File: src/rtl/load_extend_pipe.sv
// load_extend_pipe
//   Pipelined load-data extraction and extension unit. Selects the addressed
//   byte / halfword / word / doubleword lane from a full-width memory read
//   word, zero- or sign-extends it to DATA_WIDTH, and registers the result
//   behind a valid/ready handshake with a one-entry skid buffer.
//
// Parameters:
//   DATA_WIDTH  datapath width in bits (32 or 64)
//   BIG_ENDIAN  1: byte offset 0 is the most significant byte of InData
//
// Ports:
//   Clock     rising-edge clock
//   nReset    synchronous active-low reset
//   InValid   upstream presents a load word this cycle
//   InReady   unit can accept an input (registered state only)
//   InData    raw aligned memory read word
//   ByteAddr  byte offset of the access within InData
//   Size      00 byte, 01 halfword, 10 word, 11 doubleword
//   Unsgnsel  1 zero-extend, 0 sign-extend
//   OutValid  Out holds a valid result
//   OutReady  downstream accepts Out this cycle
//   Out       extracted and extended load value
//   AddrErr   (only with LOAD_EXTEND_MISALIGN_EN) misaligned access flag
//
// Build option:
//   LOAD_EXTEND_MISALIGN_EN  adds AddrErr, carried alongside each result.

module load_extend_pipe #(
  parameter int DATA_WIDTH = 32,
  parameter bit BIG_ENDIAN = 1'b1
) (
  input  logic                              Clock,
  input  logic                              nReset,
  input  logic                              InValid,
  output logic                              InReady,
  input  logic [DATA_WIDTH-1:0]             InData,
  input  logic [$clog2(DATA_WIDTH/8)-1:0]   ByteAddr,
  input  logic [1:0]                        Size,
  input  logic                              Unsgnsel,
  output logic                              OutValid,
  input  logic                              OutReady,
`ifdef LOAD_EXTEND_MISALIGN_EN
  output logic [DATA_WIDTH-1:0]             Out,
  output logic                              AddrErr
`else
  output logic [DATA_WIDTH-1:0]             Out
`endif
);

  localparam int NB = DATA_WIDTH / 8;
  localparam int AW = $clog2(NB);

  logic [AW:0]           wbytes;
  logic [AW-1:0]         lane_mask;
  logic [AW-1:0]         eoff;
  logic [AW:0]           shift_bytes;
  logic [AW+3:0]         wbits;
  logic [DATA_WIDTH-1:0] shifted;
  logic [DATA_WIDTH-1:0] field_mask;
  logic [DATA_WIDTH-1:0] msb_mask;
  logic                  sign;
  logic [DATA_WIDTH-1:0] result;
  logic                  accept;

  logic                  out_valid_q, out_valid_d;
  logic [DATA_WIDTH-1:0] out_data_q, out_data_d;
  logic                  skid_valid_q, skid_valid_d;
  logic [DATA_WIDTH-1:0] skid_data_q, skid_data_d;

  // Lane extraction and extension
  always_comb begin
    case (Size)
      2'b00:   wbytes = (AW+1)'(1);
      2'b01:   wbytes = (AW+1)'(2);
      2'b10:   wbytes = (AW+1)'(4);
      default: wbytes = (DATA_WIDTH == 64) ? (AW+1)'(8) : (AW+1)'(4);
    endcase
    // A full-width access truncates to zero here, and zero-minus-one gives
    // an all-ones lane mask, which is what force-alignment needs.
    lane_mask = AW'(wbytes - (AW+1)'(1));
    eoff      = ByteAddr & ~lane_mask;
    if (BIG_ENDIAN)
      shift_bytes = (AW+1)'(NB) - {1'b0, eoff} - wbytes;
    else
      shift_bytes = {1'b0, eoff};
    shifted    = InData >> {shift_bytes, 3'b000};
    wbits      = {wbytes, 3'b000};
    // Shifting by the full width yields zero, so W == DATA_WIDTH gives an
    // all-ones mask and the word passes through unchanged.
    field_mask = ~({DATA_WIDTH{1'b1}} << wbits);
    msb_mask   = field_mask ^ (field_mask >> 1);
    sign       = |(shifted & msb_mask);
    result     = (shifted & field_mask) |
                 ((!Unsgnsel && sign) ? ~field_mask : {DATA_WIDTH{1'b0}});
  end

  // The skid register is the only thing that can refuse an input, so
  // InReady never depends combinationally on OutReady.
  assign InReady = !skid_valid_q;
  assign accept  = InValid && InReady;

  // Output/skid next state: drain skid first to preserve accept order
  always_comb begin
    out_valid_d  = out_valid_q;
    out_data_d   = out_data_q;
    skid_valid_d = skid_valid_q;
    skid_data_d  = skid_data_q;
    if (!out_valid_q || OutReady) begin
      if (skid_valid_q) begin
        out_valid_d  = 1'b1;
        out_data_d   = skid_data_q;
        skid_valid_d = accept;
        if (accept) skid_data_d = result;
      end else begin
        out_valid_d = accept;
        if (accept) out_data_d = result;
      end
    end else if (accept) begin
      skid_valid_d = 1'b1;
      skid_data_d  = result;
    end
  end

  always_ff @(posedge Clock) begin
    if (!nReset) begin
      out_valid_q  <= 1'b0;
      out_data_q   <= '0;
      skid_valid_q <= 1'b0;
      skid_data_q  <= '0;
    end else begin
      out_valid_q  <= out_valid_d;
      out_data_q   <= out_data_d;
      skid_valid_q <= skid_valid_d;
      skid_data_q  <= skid_data_d;
    end
  end

  assign OutValid = out_valid_q;
  assign Out      = out_data_q;

`ifdef LOAD_EXTEND_MISALIGN_EN
  logic err_in;
  logic out_err_q, out_err_d;
  logic skid_err_q, skid_err_d;

  // The flag follows exactly the same path as its data word.
  assign err_in = |(ByteAddr & lane_mask);

  always_comb begin
    out_err_d  = out_err_q;
    skid_err_d = skid_err_q;
    if (!out_valid_q || OutReady) begin
      if (skid_valid_q) begin
        out_err_d = skid_err_q;
        if (accept) skid_err_d = err_in;
      end else if (accept) begin
        out_err_d = err_in;
      end
    end else if (accept) begin
      skid_err_d = err_in;
    end
  end

  always_ff @(posedge Clock) begin
    if (!nReset) begin
      out_err_q  <= 1'b0;
      skid_err_q <= 1'b0;
    end else begin
      out_err_q  <= out_err_d;
      skid_err_q <= skid_err_d;
    end
  end

  assign AddrErr = out_err_q;
`endif

endmodule

File: config.mk
export PLATFORM = asap7
export DESIGN_NAME = load_extend_pipe
export DESIGN_NICKNAME = d
export VERILOG_FILES = /design/src/rtl/load_extend_pipe.sv
export SDC_FILE = /design/constraint.sdc
export NUM_CORES = 1
export LEC_CHECK = 0
export ABC_AREA = 1
export BUFFER_PORTS_ARGS = -buffer_cell BUFx2_ASAP7_75t_R
export CAP_MARGIN = 40
export CORE_MARGIN = 1
export CORE_UTILIZATION = 45
export CORNER = TC
export DETAILED_ROUTE_END_ITERATION = 8
export PLACE_DENSITY = 0.65
export RECOVER_POWER = 100
export SLEW_MARGIN = 30
export SYNTH_ARGS = -nofsm -noshare
export SYNTH_HDL_FRONTEND = slang
export SYNTH_SLANG_ARGS = --single-unit
File: constraint.sdc
# times in ps, capacitances in fF
create_clock -name Clock -period 310 [get_ports Clock]
set_input_delay 0 -clock Clock [delete_from_list [all_inputs] [get_ports Clock]]
set_output_delay 0 -clock Clock [all_outputs]
set_load 3 [all_outputs]
==> results.sh, run 1 <==
export IMPL_ys_ff_latch=66
export IMPL_cp_endpoint="Out[7]"
export IMPL_synth_flop_cell="DFFHQNx1"
export IMPL_fmax_mhz=3670
export IMPL_synth_comb_area_leader="compound AO/OA/AOI/OAI gates"
export IMPL_grt_pass1_vias=4244
export IMPL_yosys_warnings=1
export IMPL_layout_nets=617
export IMPL_row_count=41
export IMPL_dpl_hpwl_um=895
export IMPL_p_leak_nw=59.5
export IMPL_required_ps=367
export IMPL_power_density_mw_per_mm2=9200
export IMPL_drive_gt1_share_pct=45.8
export IMPL_finClkSkew_ps=3.37
export IMPL_yosys_area_top_type="DFFHQNx1"
export IMPL_synthXorXnorAreaFrac_pct=0
export IMPL_core_um2=124
export IMPL_antenna_diode_count=0
export IMPL_die_y_um=13.3
export IMPL_reg2reg_slack_ps=38
export IMPL_critPathKind="flop to flop"
export IMPL_clk_latency_ps=63
export IMPL_clockBufferDepth=2
export IMPL_clock_root_buffer="BUFx4"
export IMPL_syn_nets=514
export IMPL_switching_share_pct=30.2
export IMPL_min_period_ps=272
export IMPL_cp_startpoint="skid_valid_q"
export IMPL_syn_inst=473
export IMPL_p_int_mw=0.437
export IMPL_layout_commonest_cell="BUFx2"
export IMPL_setup_viol=0
export IMPL_seq_power_share_pct=44.2
export IMPL_synth_top_area_share_pct=33.5
export IMPL_finalHoldViolCount=0
export IMPL_initial_utilization_pct=46.2
export IMPL_slew_headroom_pct=44.0
export IMPL_r2r_end="Out[7]"
export IMPL_cts_reportedPaths_clkPinSlew_ps=23
export IMPL_avgRoutedWirePerCell_um=1.93
export IMPL_startpoint_type="flop"
export IMPL_die_w_um=13.3
export IMPL_synth_area_um2=57.4
export IMPL_io_buffers=74
export IMPL_vias_per_cell=6.81
export IMPL_max_cap_viol_count=0
export IMPL_synth_area_top_cells="DFFHQNx1, OA21x2, OAI21x1, NAND2x1, AOI21x1"
export IMPL_gp_congestion=0.557
export IMPL_outcome="completed"
export IMPL_r2r_cells=7
export IMPL_hold_path_class="input pin to flop"
export IMPL_io_pins=75
export IMPL_grt_max_degree=33
export IMPL_pwr_share_clk_pct=29.2
export IMPL_num_vias=4513
export IMPL_grt_overflow=0
export IMPL_cts_htree_levels=3
export IMPL_r2r_start="skid_valid_q"
export IMPL_synthAdderAreaFrac_pct=0
export IMPL_dieArea_um2=177
export IMPL_syn_avg_cell_area_um2=0.121
export IMPL_area_delta_synth_final_pct=18.7
export IMPL_cts_num_sinks=66
export IMPL_drt_iter0_drc=46
export IMPL_arrival_ps=330
export IMPL_rsz0062_at_grt="no"
export IMPL_async_reset_ff_share_pct=0
export IMPL_drt_pass1_iterations=4
export IMPL_power_frac_comb_pct=26.6
export IMPL_peakVddDrop_uv=4580
export IMPL_most_common_layout_cells="BUFx2, OA21x2, DFFHQNx1, INVx1, OAI21x1"
export IMPL_end_kind="flop"
export IMPL_tns_ps=0
export IMPL_cts_tree="done"
export IMPL_yosys_area_share_simple_pct=14.5
export IMPL_synth_compound_area_share_pct=41.6
export IMPL_ant_nets=0
export IMPL_groute_usage_overall_pct=9.11
export IMPL_tightest_slew_ps=179
export IMPL_yosys_cell_types_count=23
export IMPL_yosysSeqAreaShare_pct=33.5
export IMPL_finalPower_mw=0.627
export IMPL_drt_total_wl_um=1280
export IMPL_drv_slew=0
export IMPL_cts_setup_buffers=0
export IMPL_min_period_over_period_pct=87.9
export IMPL_worstPathMaxFanout=32
export IMPL_grt_pass1_wl_um=2070
export IMPL_power_switching_mw=0.190
export IMPL_drcViolationCount=0
export IMPL_numCtsBuffers=9
-- flip-flops by register name, indices dropped and copies added, names as in the netlist --
register	cells
OutValid	1
skid_data_q	32
Out	32
skid_valid_q	1
-- cell type report --
class	instances	area, um2
Clock inverter	1	0.0729
Fill cell	685	56.2
Timing Repair Buffer	127	9.56
Inverter	68	3.03
Sequential cell	66	19.2
Multi-Input combinational cell	304	32.2
Clock buffer	15	1.62
Tap cell	82	2.39
-- routing by layer --
layer	track usage [%]	wire, um	up-vias
M1	-	-	1778
M2	21.0	515	2437
M3	17.4	599	254
M4	3.71	124	44
M5	2.60	41	0
M6	0	0	0
M7	0	0	-
-- per-stage QoR --
step / hold WS, ps / setup WS, ps / std cells / utilization, % / cell area [um2]
floorplan: 17.5 / 59.6 / 473 / - / 57.4
global placement: 39.3 / 15.4 / 610 / 51.3 / 63.8
detailed placement: 39.8 / 12.9 / 610 / 51.3 / 63.8
CTS: 0.113 / 55.0 / 659 / 54.6 / 67.9
global route: 0.0645 / 22.8 / 663 / 54.8 / 68.1
finish: 1.33 / 37.5 / 663 / 54.8 / 68.1
-- synthesized netlist by cell type (3+ instances only) --
master / instances
AOI21x1: 31
NAND2x1: 55
OR3x1: 6
AOI221x1: 7
NOR2x1: 3
OAI21x1: 60
AND3x1: 4
OA21x2: 84
INVx1: 67
AND2x2: 17
DFFHQNx1: 66
OA22x2: 5
NOR2x2: 3
AO21x1: 17
OA211x2: 9
BUFx2: 29
-- power groups by stage --
| stage | sequential, mW | combinational (mW) | clock [mW] |
|---|---|---|---|
| floorplan | 0.287 | 0.127 | 0 |
| global placement | 0.288 | 0.159 | 0 |
| detailed placement | 0.288 | 0.159 | 0 |
| CTS | 0.277 | 0.167 | 0.184 |
| global route | 0.278 | 0.176 | 0.193 |
| finish | 0.277 | 0.167 | 0.183 |
-- worst max-delay path, stage by stage (launching register included) --
cell and delay, ps:
DFFHQNx1 63, INVx2 14, NOR2x1 12, NOR2x1 15, BUFx2 68, OA21x2 40, OAI21x1 10, OA211x2 41
-- logic make-up (layout without fill, tap and decap cells) --
family                 Yosys count  count (layout)
flip-flops                      66              66
AND/OR/NAND/NOR                 91              91
AO/OA/AOI/OAI                  213             213
buffers and inverters          103             211
-- what timing repair did --
item                                   CTS  global route
endpoints found under the hold margin   38             4
hold buffers                            33             4
gates resized for setup                  0             0
-- worst min-delay path by stage --
stage	startpoint	slack, ps	depth (start not counted)	to
3_3_place_gp	InValid	39	2	skid_valid_q
4_1_cts	InData[25]	0.1	6	Out[25]
3_5_place_dp	InValid	40	2	skid_valid_q
6_report	InData[25]	1	6	Out[25]
2_1_floorplan	nReset	18	2	skid_data_q[8]
5_1_grt	InData[28]	0.06	5	skid_data_q[28]
(Power assumes the default switching activity.)
==> run 2: changes to the inputs <==
CORE_ASPECT_RATIO = 1.25   (was default)
==> run 2 against run 1 <==
Sequential share of layout area up 0.19 points. Critical path type unchanged. Via count down 1.2%. Utilization down 0.54 points. Clock power about the same. Global-route usage up 0.068 points.
==> results.sh, run 2 (synthesized netlist as in run 1, its figures left out) <==
export IMPL_io_buffers=74
export IMPL_layout_nets=608
export IMPL_required_ps=358
export IMPL_drive_gt1_share_pct=44.7
export IMPL_cp_cell_sequence="NOR2x1 > NOR2x1 > INVx1 > BUFx3 > NAND2x1 > AOI21x1"
export IMPL_core_um2=125
export IMPL_row_count=46
export IMPL_hold_path_class="input pin to flop"
export IMPL_drt_pass1_iterations=3
export IMPL_grt_max_degree=39
export IMPL_gp_congestion=0.528
export IMPL_clk_latency_ps=63
export IMPL_groute_usage_overall_pct=9.17
export IMPL_initial_utilization_pct=46.0
export IMPL_most_common_layout_cells="BUFx2, OA21x2, DFFHQNx1, INVx1, OAI21x1"
export IMPL_tns_ps=0
export IMPL_fmax_mhz=3720
export IMPL_vias_per_cell=6.73
export IMPL_clock_root_buffer="BUFx4"
export IMPL_critPathKind="flop to flop"
export IMPL_clockBufferDepth=2
export IMPL_layout_commonest_cell="BUFx2"
export IMPL_setup_viol=0
export IMPL_maxUsedRoutingLayer="M5"
export IMPL_peakVddDrop_uv=2620
export IMPL_die_w_um=12.1
export IMPL_wl_m2_um=516
export IMPL_power_density_mw_per_mm2=9240
export IMPL_outcome="completed"
export IMPL_dpl_hpwl_um=906
export IMPL_drt_iter0_drc=75
export IMPL_cp_slowest_cell="INVx1"
export IMPL_fillers=728
export IMPL_dr_wl_m3_um=632
export IMPL_min_period_over_period_pct=86.7
export IMPL_end_kind="flop"
export IMPL_wl_m4_um=101
export IMPL_finalPower_mw=0.626
export IMPL_min_period_ps=269
export IMPL_dieArea_um2=177
export IMPL_path_common_cell="NOR2x1"
export IMPL_drv_slew=0
export IMPL_drt_total_wl_um=1290
export IMPL_cts_num_sinks=66
export IMPL_max_stage_delay_ps=70
export IMPL_max_cap_viol_count=0
export IMPL_drcViolationCount=0
export IMPL_grt_pass1_vias=4233
export IMPL_cts_htree_levels=3
export IMPL_die_y_um=14.6
export IMPL_p_leak_nw=58.6
export IMPL_startpoint_type="flop"
export IMPL_avgRoutedWirePerCell_um=1.95
export IMPL_num_vias=4459
export IMPL_ant_nets=0
export IMPL_tightest_slew_ps=186
export IMPL_worstPathMaxFanout=13
export IMPL_io_pins=75
export IMPL_cts_tree="done"
export IMPL_slew_headroom_pct=42.0
export IMPL_grt_overflow=0
export IMPL_cts_reportedPaths_clkPinSlew_ps=22
export IMPL_area_delta_synth_final_pct=17.9
export IMPL_finClkSkew_ps=3.90
export IMPL_arrival_ps=317
export IMPL_grt_pass1_wl_um=2070
export IMPL_cts_setup_buffers=0
export IMPL_numCtsBuffers=9
export IMPL_rsz0062_at_grt="no"
export IMPL_antenna_diode_count=0
export IMPL_finalHoldViolCount=0
## run 2: final timing paths
| kind | startpoint | slack (ps) | depth (start not counted) | endpoint |
|---|---|---|---|---|
| setup / recovery | OutValid | 41 | 6 | Out[20] |
| hold / removal | InData[3] | 1 | 5 | Out[3] |
| setup reg to reg | OutValid | 41 | 6 | Out[20] |
| hold reg to reg | Out[5] | 62 | 1 | Out[5] |
## run 2: per-stage QoR
step | instances | util, % | setup slack [ps] | hold slack [ps] | instance area [um2]
3_3_place_gp | 620 | 51.4 | 36.1 | 39.7 | 64.1
3_5_place_dp | 620 | 51.4 | 32.0 | 40.1 | 64.1
5_1_grt | 663 | 54.3 | 27.1 | 0.691 | 67.7
6_report | 663 | 54.3 | 41.1 | 1.27 | 67.7
4_1_cts | 661 | 54.2 | 53.3 | 0.203 | 67.7
2_1_floorplan | 473 | - | 59.6 | 17.5 | 57.4
## run 2: layout make-up
cell class | count | area, um2 | area share, %
multi-input cells | 304 | 32.2 | 47.6
flip-flops and latches | 66 | 19.2 | 28.4
repair buffers | 118 | 8.86 | 13.1
inverters | 68 | 3.02 | 4.46
well taps | 92 | 2.68 | 3.96
clock buffers | 14 | 1.59 | 2.35
clock inverters | 1 | 0.0729 | 0.108
## run 2: layer usage
metal	global-route usage [%]	up-vias
M1	-	1759
M3	18.3	229
M7	0	-
M5	2.73	0
M2	20.8	2425
M4	2.79	46
M6	0	0
## run 2: worst max-delay path, delay by kind of cell, from the launching register on
kind	cells	cell delay, ps
flops	1	58
simple gates	3	59
compound gates	1	13
buf+inv	2	120
## run 2: timing repair
item,CTS,global route
resized for setup,0,0
hold endpoints to repair,35,3
setup endpoints to repair,0,0
hold buffers,26,2
## run 2: where the power goes
part / switching [mW] / leakage (nW) / total, mW / internal, mW
clock: 0.0906 / 2.04 / 0.183 / 0.0924
combinational: 0.0939 / 41.8 / 0.166 / 0.0717
sequential: 0.00592 / 14.7 / 0.277 / 0.271
total: 0.190 / 58.6 / 0.626 / 0.435
==> run 3: changes to the inputs <==
HOLD_SLACK_MARGIN = 3.0   (was default)
RECOVER_POWER = default   (was 100)
==> run 3 against run 2 <==
Combinational power is essentially flat. Sequential share of layout area shrank 0.43 points. Maximum frequency grew 3.9%. Sequential cell count is the same. Global-route usage grew 0.075 points. Register-to-register slack gained 10 ps.
==> results.sh, run 3 (synthesized netlist as in run 1, its figures left out) <==
export IMPL_outcome="completed"
export IMPL_tns_ps=0
export IMPL_cts_tree="done"
export IMPL_max_cap_viol_count=0
export IMPL_p_int_mw=0.438
export IMPL_power_frac_comb_pct=26.8
export IMPL_gp_congestion=0.528
export IMPL_finClkSkew_ps=3.78
export IMPL_core_um2=125
export IMPL_drt_iter0_drc=86
export IMPL_die_y_um=14.6
export IMPL_pwr_share_clk_pct=29.1
export IMPL_drive_gt1_share_pct=46.1
export IMPL_slew_headroom_pct=50.7
export IMPL_critPathKind="flop to flop"
export IMPL_peakVddDrop_uv=2690
export IMPL_io_buffers=74
export IMPL_finalHoldViolCount=0
export IMPL_setup_viol=0
export IMPL_grt_max_degree=39
export IMPL_dpl_hpwl_um=906
export IMPL_hold_path_class="input pin to flop"
export IMPL_clockBufferDepth=2
export IMPL_layout_nets=621
export IMPL_clock_root_buffer="BUFx4"
export IMPL_fmax_mhz=3860
export IMPL_cts_num_sinks=66
export IMPL_switching_share_pct=30.5
export IMPL_end_kind="flop"
export IMPL_clk_latency_ps=63
export IMPL_tightest_slew_ps=158
export IMPL_io_pins=75
export IMPL_ant_nets=0
export IMPL_cts_reportedPaths_clkPinSlew_ps=22
export IMPL_power_density_mw_per_mm2=9160
export IMPL_drv_slew=0
export IMPL_row_count=46
export IMPL_numCtsBuffers=9
export IMPL_initial_utilization_pct=46.0
export IMPL_startpoint_type="flop"
export IMPL_drcViolationCount=0
export IMPL_grt_pass1_vias=4300
export IMPL_antenna_diode_count=0
export IMPL_p_leak_nw=59.9
export IMPL_min_period_ps=259
export IMPL_cts_htree_levels=3
export IMPL_vias_per_cell=6.71
export IMPL_worstPathMaxFanout=32
export IMPL_groute_usage_overall_pct=9.25
export IMPL_grt_pass1_wl_um=2090
export IMPL_dieArea_um2=177
export IMPL_most_common_layout_cells="BUFx2, OA21x2, DFFHQNx1, INVx1, OAI21x1"
export IMPL_fin_util_pct=55.1
export IMPL_area_delta_synth_final_pct=19.7
export IMPL_min_period_over_period_pct=83.5
export IMPL_avgRoutedWirePerCell_um=1.93
export IMPL_arrival_ps=317
export IMPL_finalPower_mw=0.630
export IMPL_required_ps=369
export IMPL_power_switching_mw=0.192
export IMPL_drt_total_wl_um=1310
export IMPL_num_vias=4538
export IMPL_die_w_um=12.1
export IMPL_seq_power_share_pct=44.1
export IMPL_cts_resized=0
export IMPL_rsz0062_at_grt="no"
export IMPL_drt_pass1_iterations=4
export IMPL_grt_overflow=0
export IMPL_layout_commonest_cell="BUFx2"
run 3: path summary, 6_finish.rpt:
check | startpoint | end | slack [ps] | cells past startpoint
min | nReset | Out[10] | 3 | 3
min reg2reg | Out[5] | Out[5] | 62 | 1
max reg2reg | skid_valid_q | Out[7] | 51 | 7
max | skid_valid_q | Out[7] | 51 | 7
run 3: worst max-delay path: stages (launching register included):
cell	delay (ps)
DFFHQNx1	63
INVx2	15
NOR2x1	12
NOR2x1	16
BUFx3	50
OA21x2	36
OAI21x1	13
OA211x2	41
run 3: area by class of cell:
class | instances | area [um2]
clock buffer | 14 | 1.59
inverter | 68 | 3.03
fill | 721 | 56.0
tap | 92 | 2.68
timing repair buffer | 131 | 9.90
clock inverter | 1 | 0.0729
sequential | 66 | 19.2
multi-input combinational | 304 | 32.2
run 3: power groups by stage:
stage,sequential (mW),combinational (mW),clock (mW)
CTS,0.278,0.169,0.183
finish,0.277,0.169,0.183
detailed placement,0.288,0.160,0
global placement,0.288,0.159,0
global route,0.278,0.177,0.192
floorplan,0.287,0.127,0
run 3: layer usage:
metal  vias to the layer above  routed length [um]  global-route usage [%]
M2                        2466                 530                    21.3
M6                           0                   0                       0
M3                         239                 636                    18.4
M4                          48                  95                    2.50
M7                           -                   0                       0
M1                        1785                   -                       -
M5                           0                  43                    2.68
run 3: stage by stage:
stage	instances	hold slack, ps	worst slack (ps)	area [um2]
floorplan	473	17.5	59.6	57.4
global placement	620	39.7	36.1	64.1
detailed placement	620	40.1	32.0	64.1
CTS	676	3.45	53.3	68.7
global route	676	3.68	39.2	68.7
finish	676	2.96	51.2	68.7
run 3: repair_timing:
item                                   in CTS  in global routing
setup buffers                               0                  0
endpoints found under the hold margin      39                  0
hold buffers                               41                  0
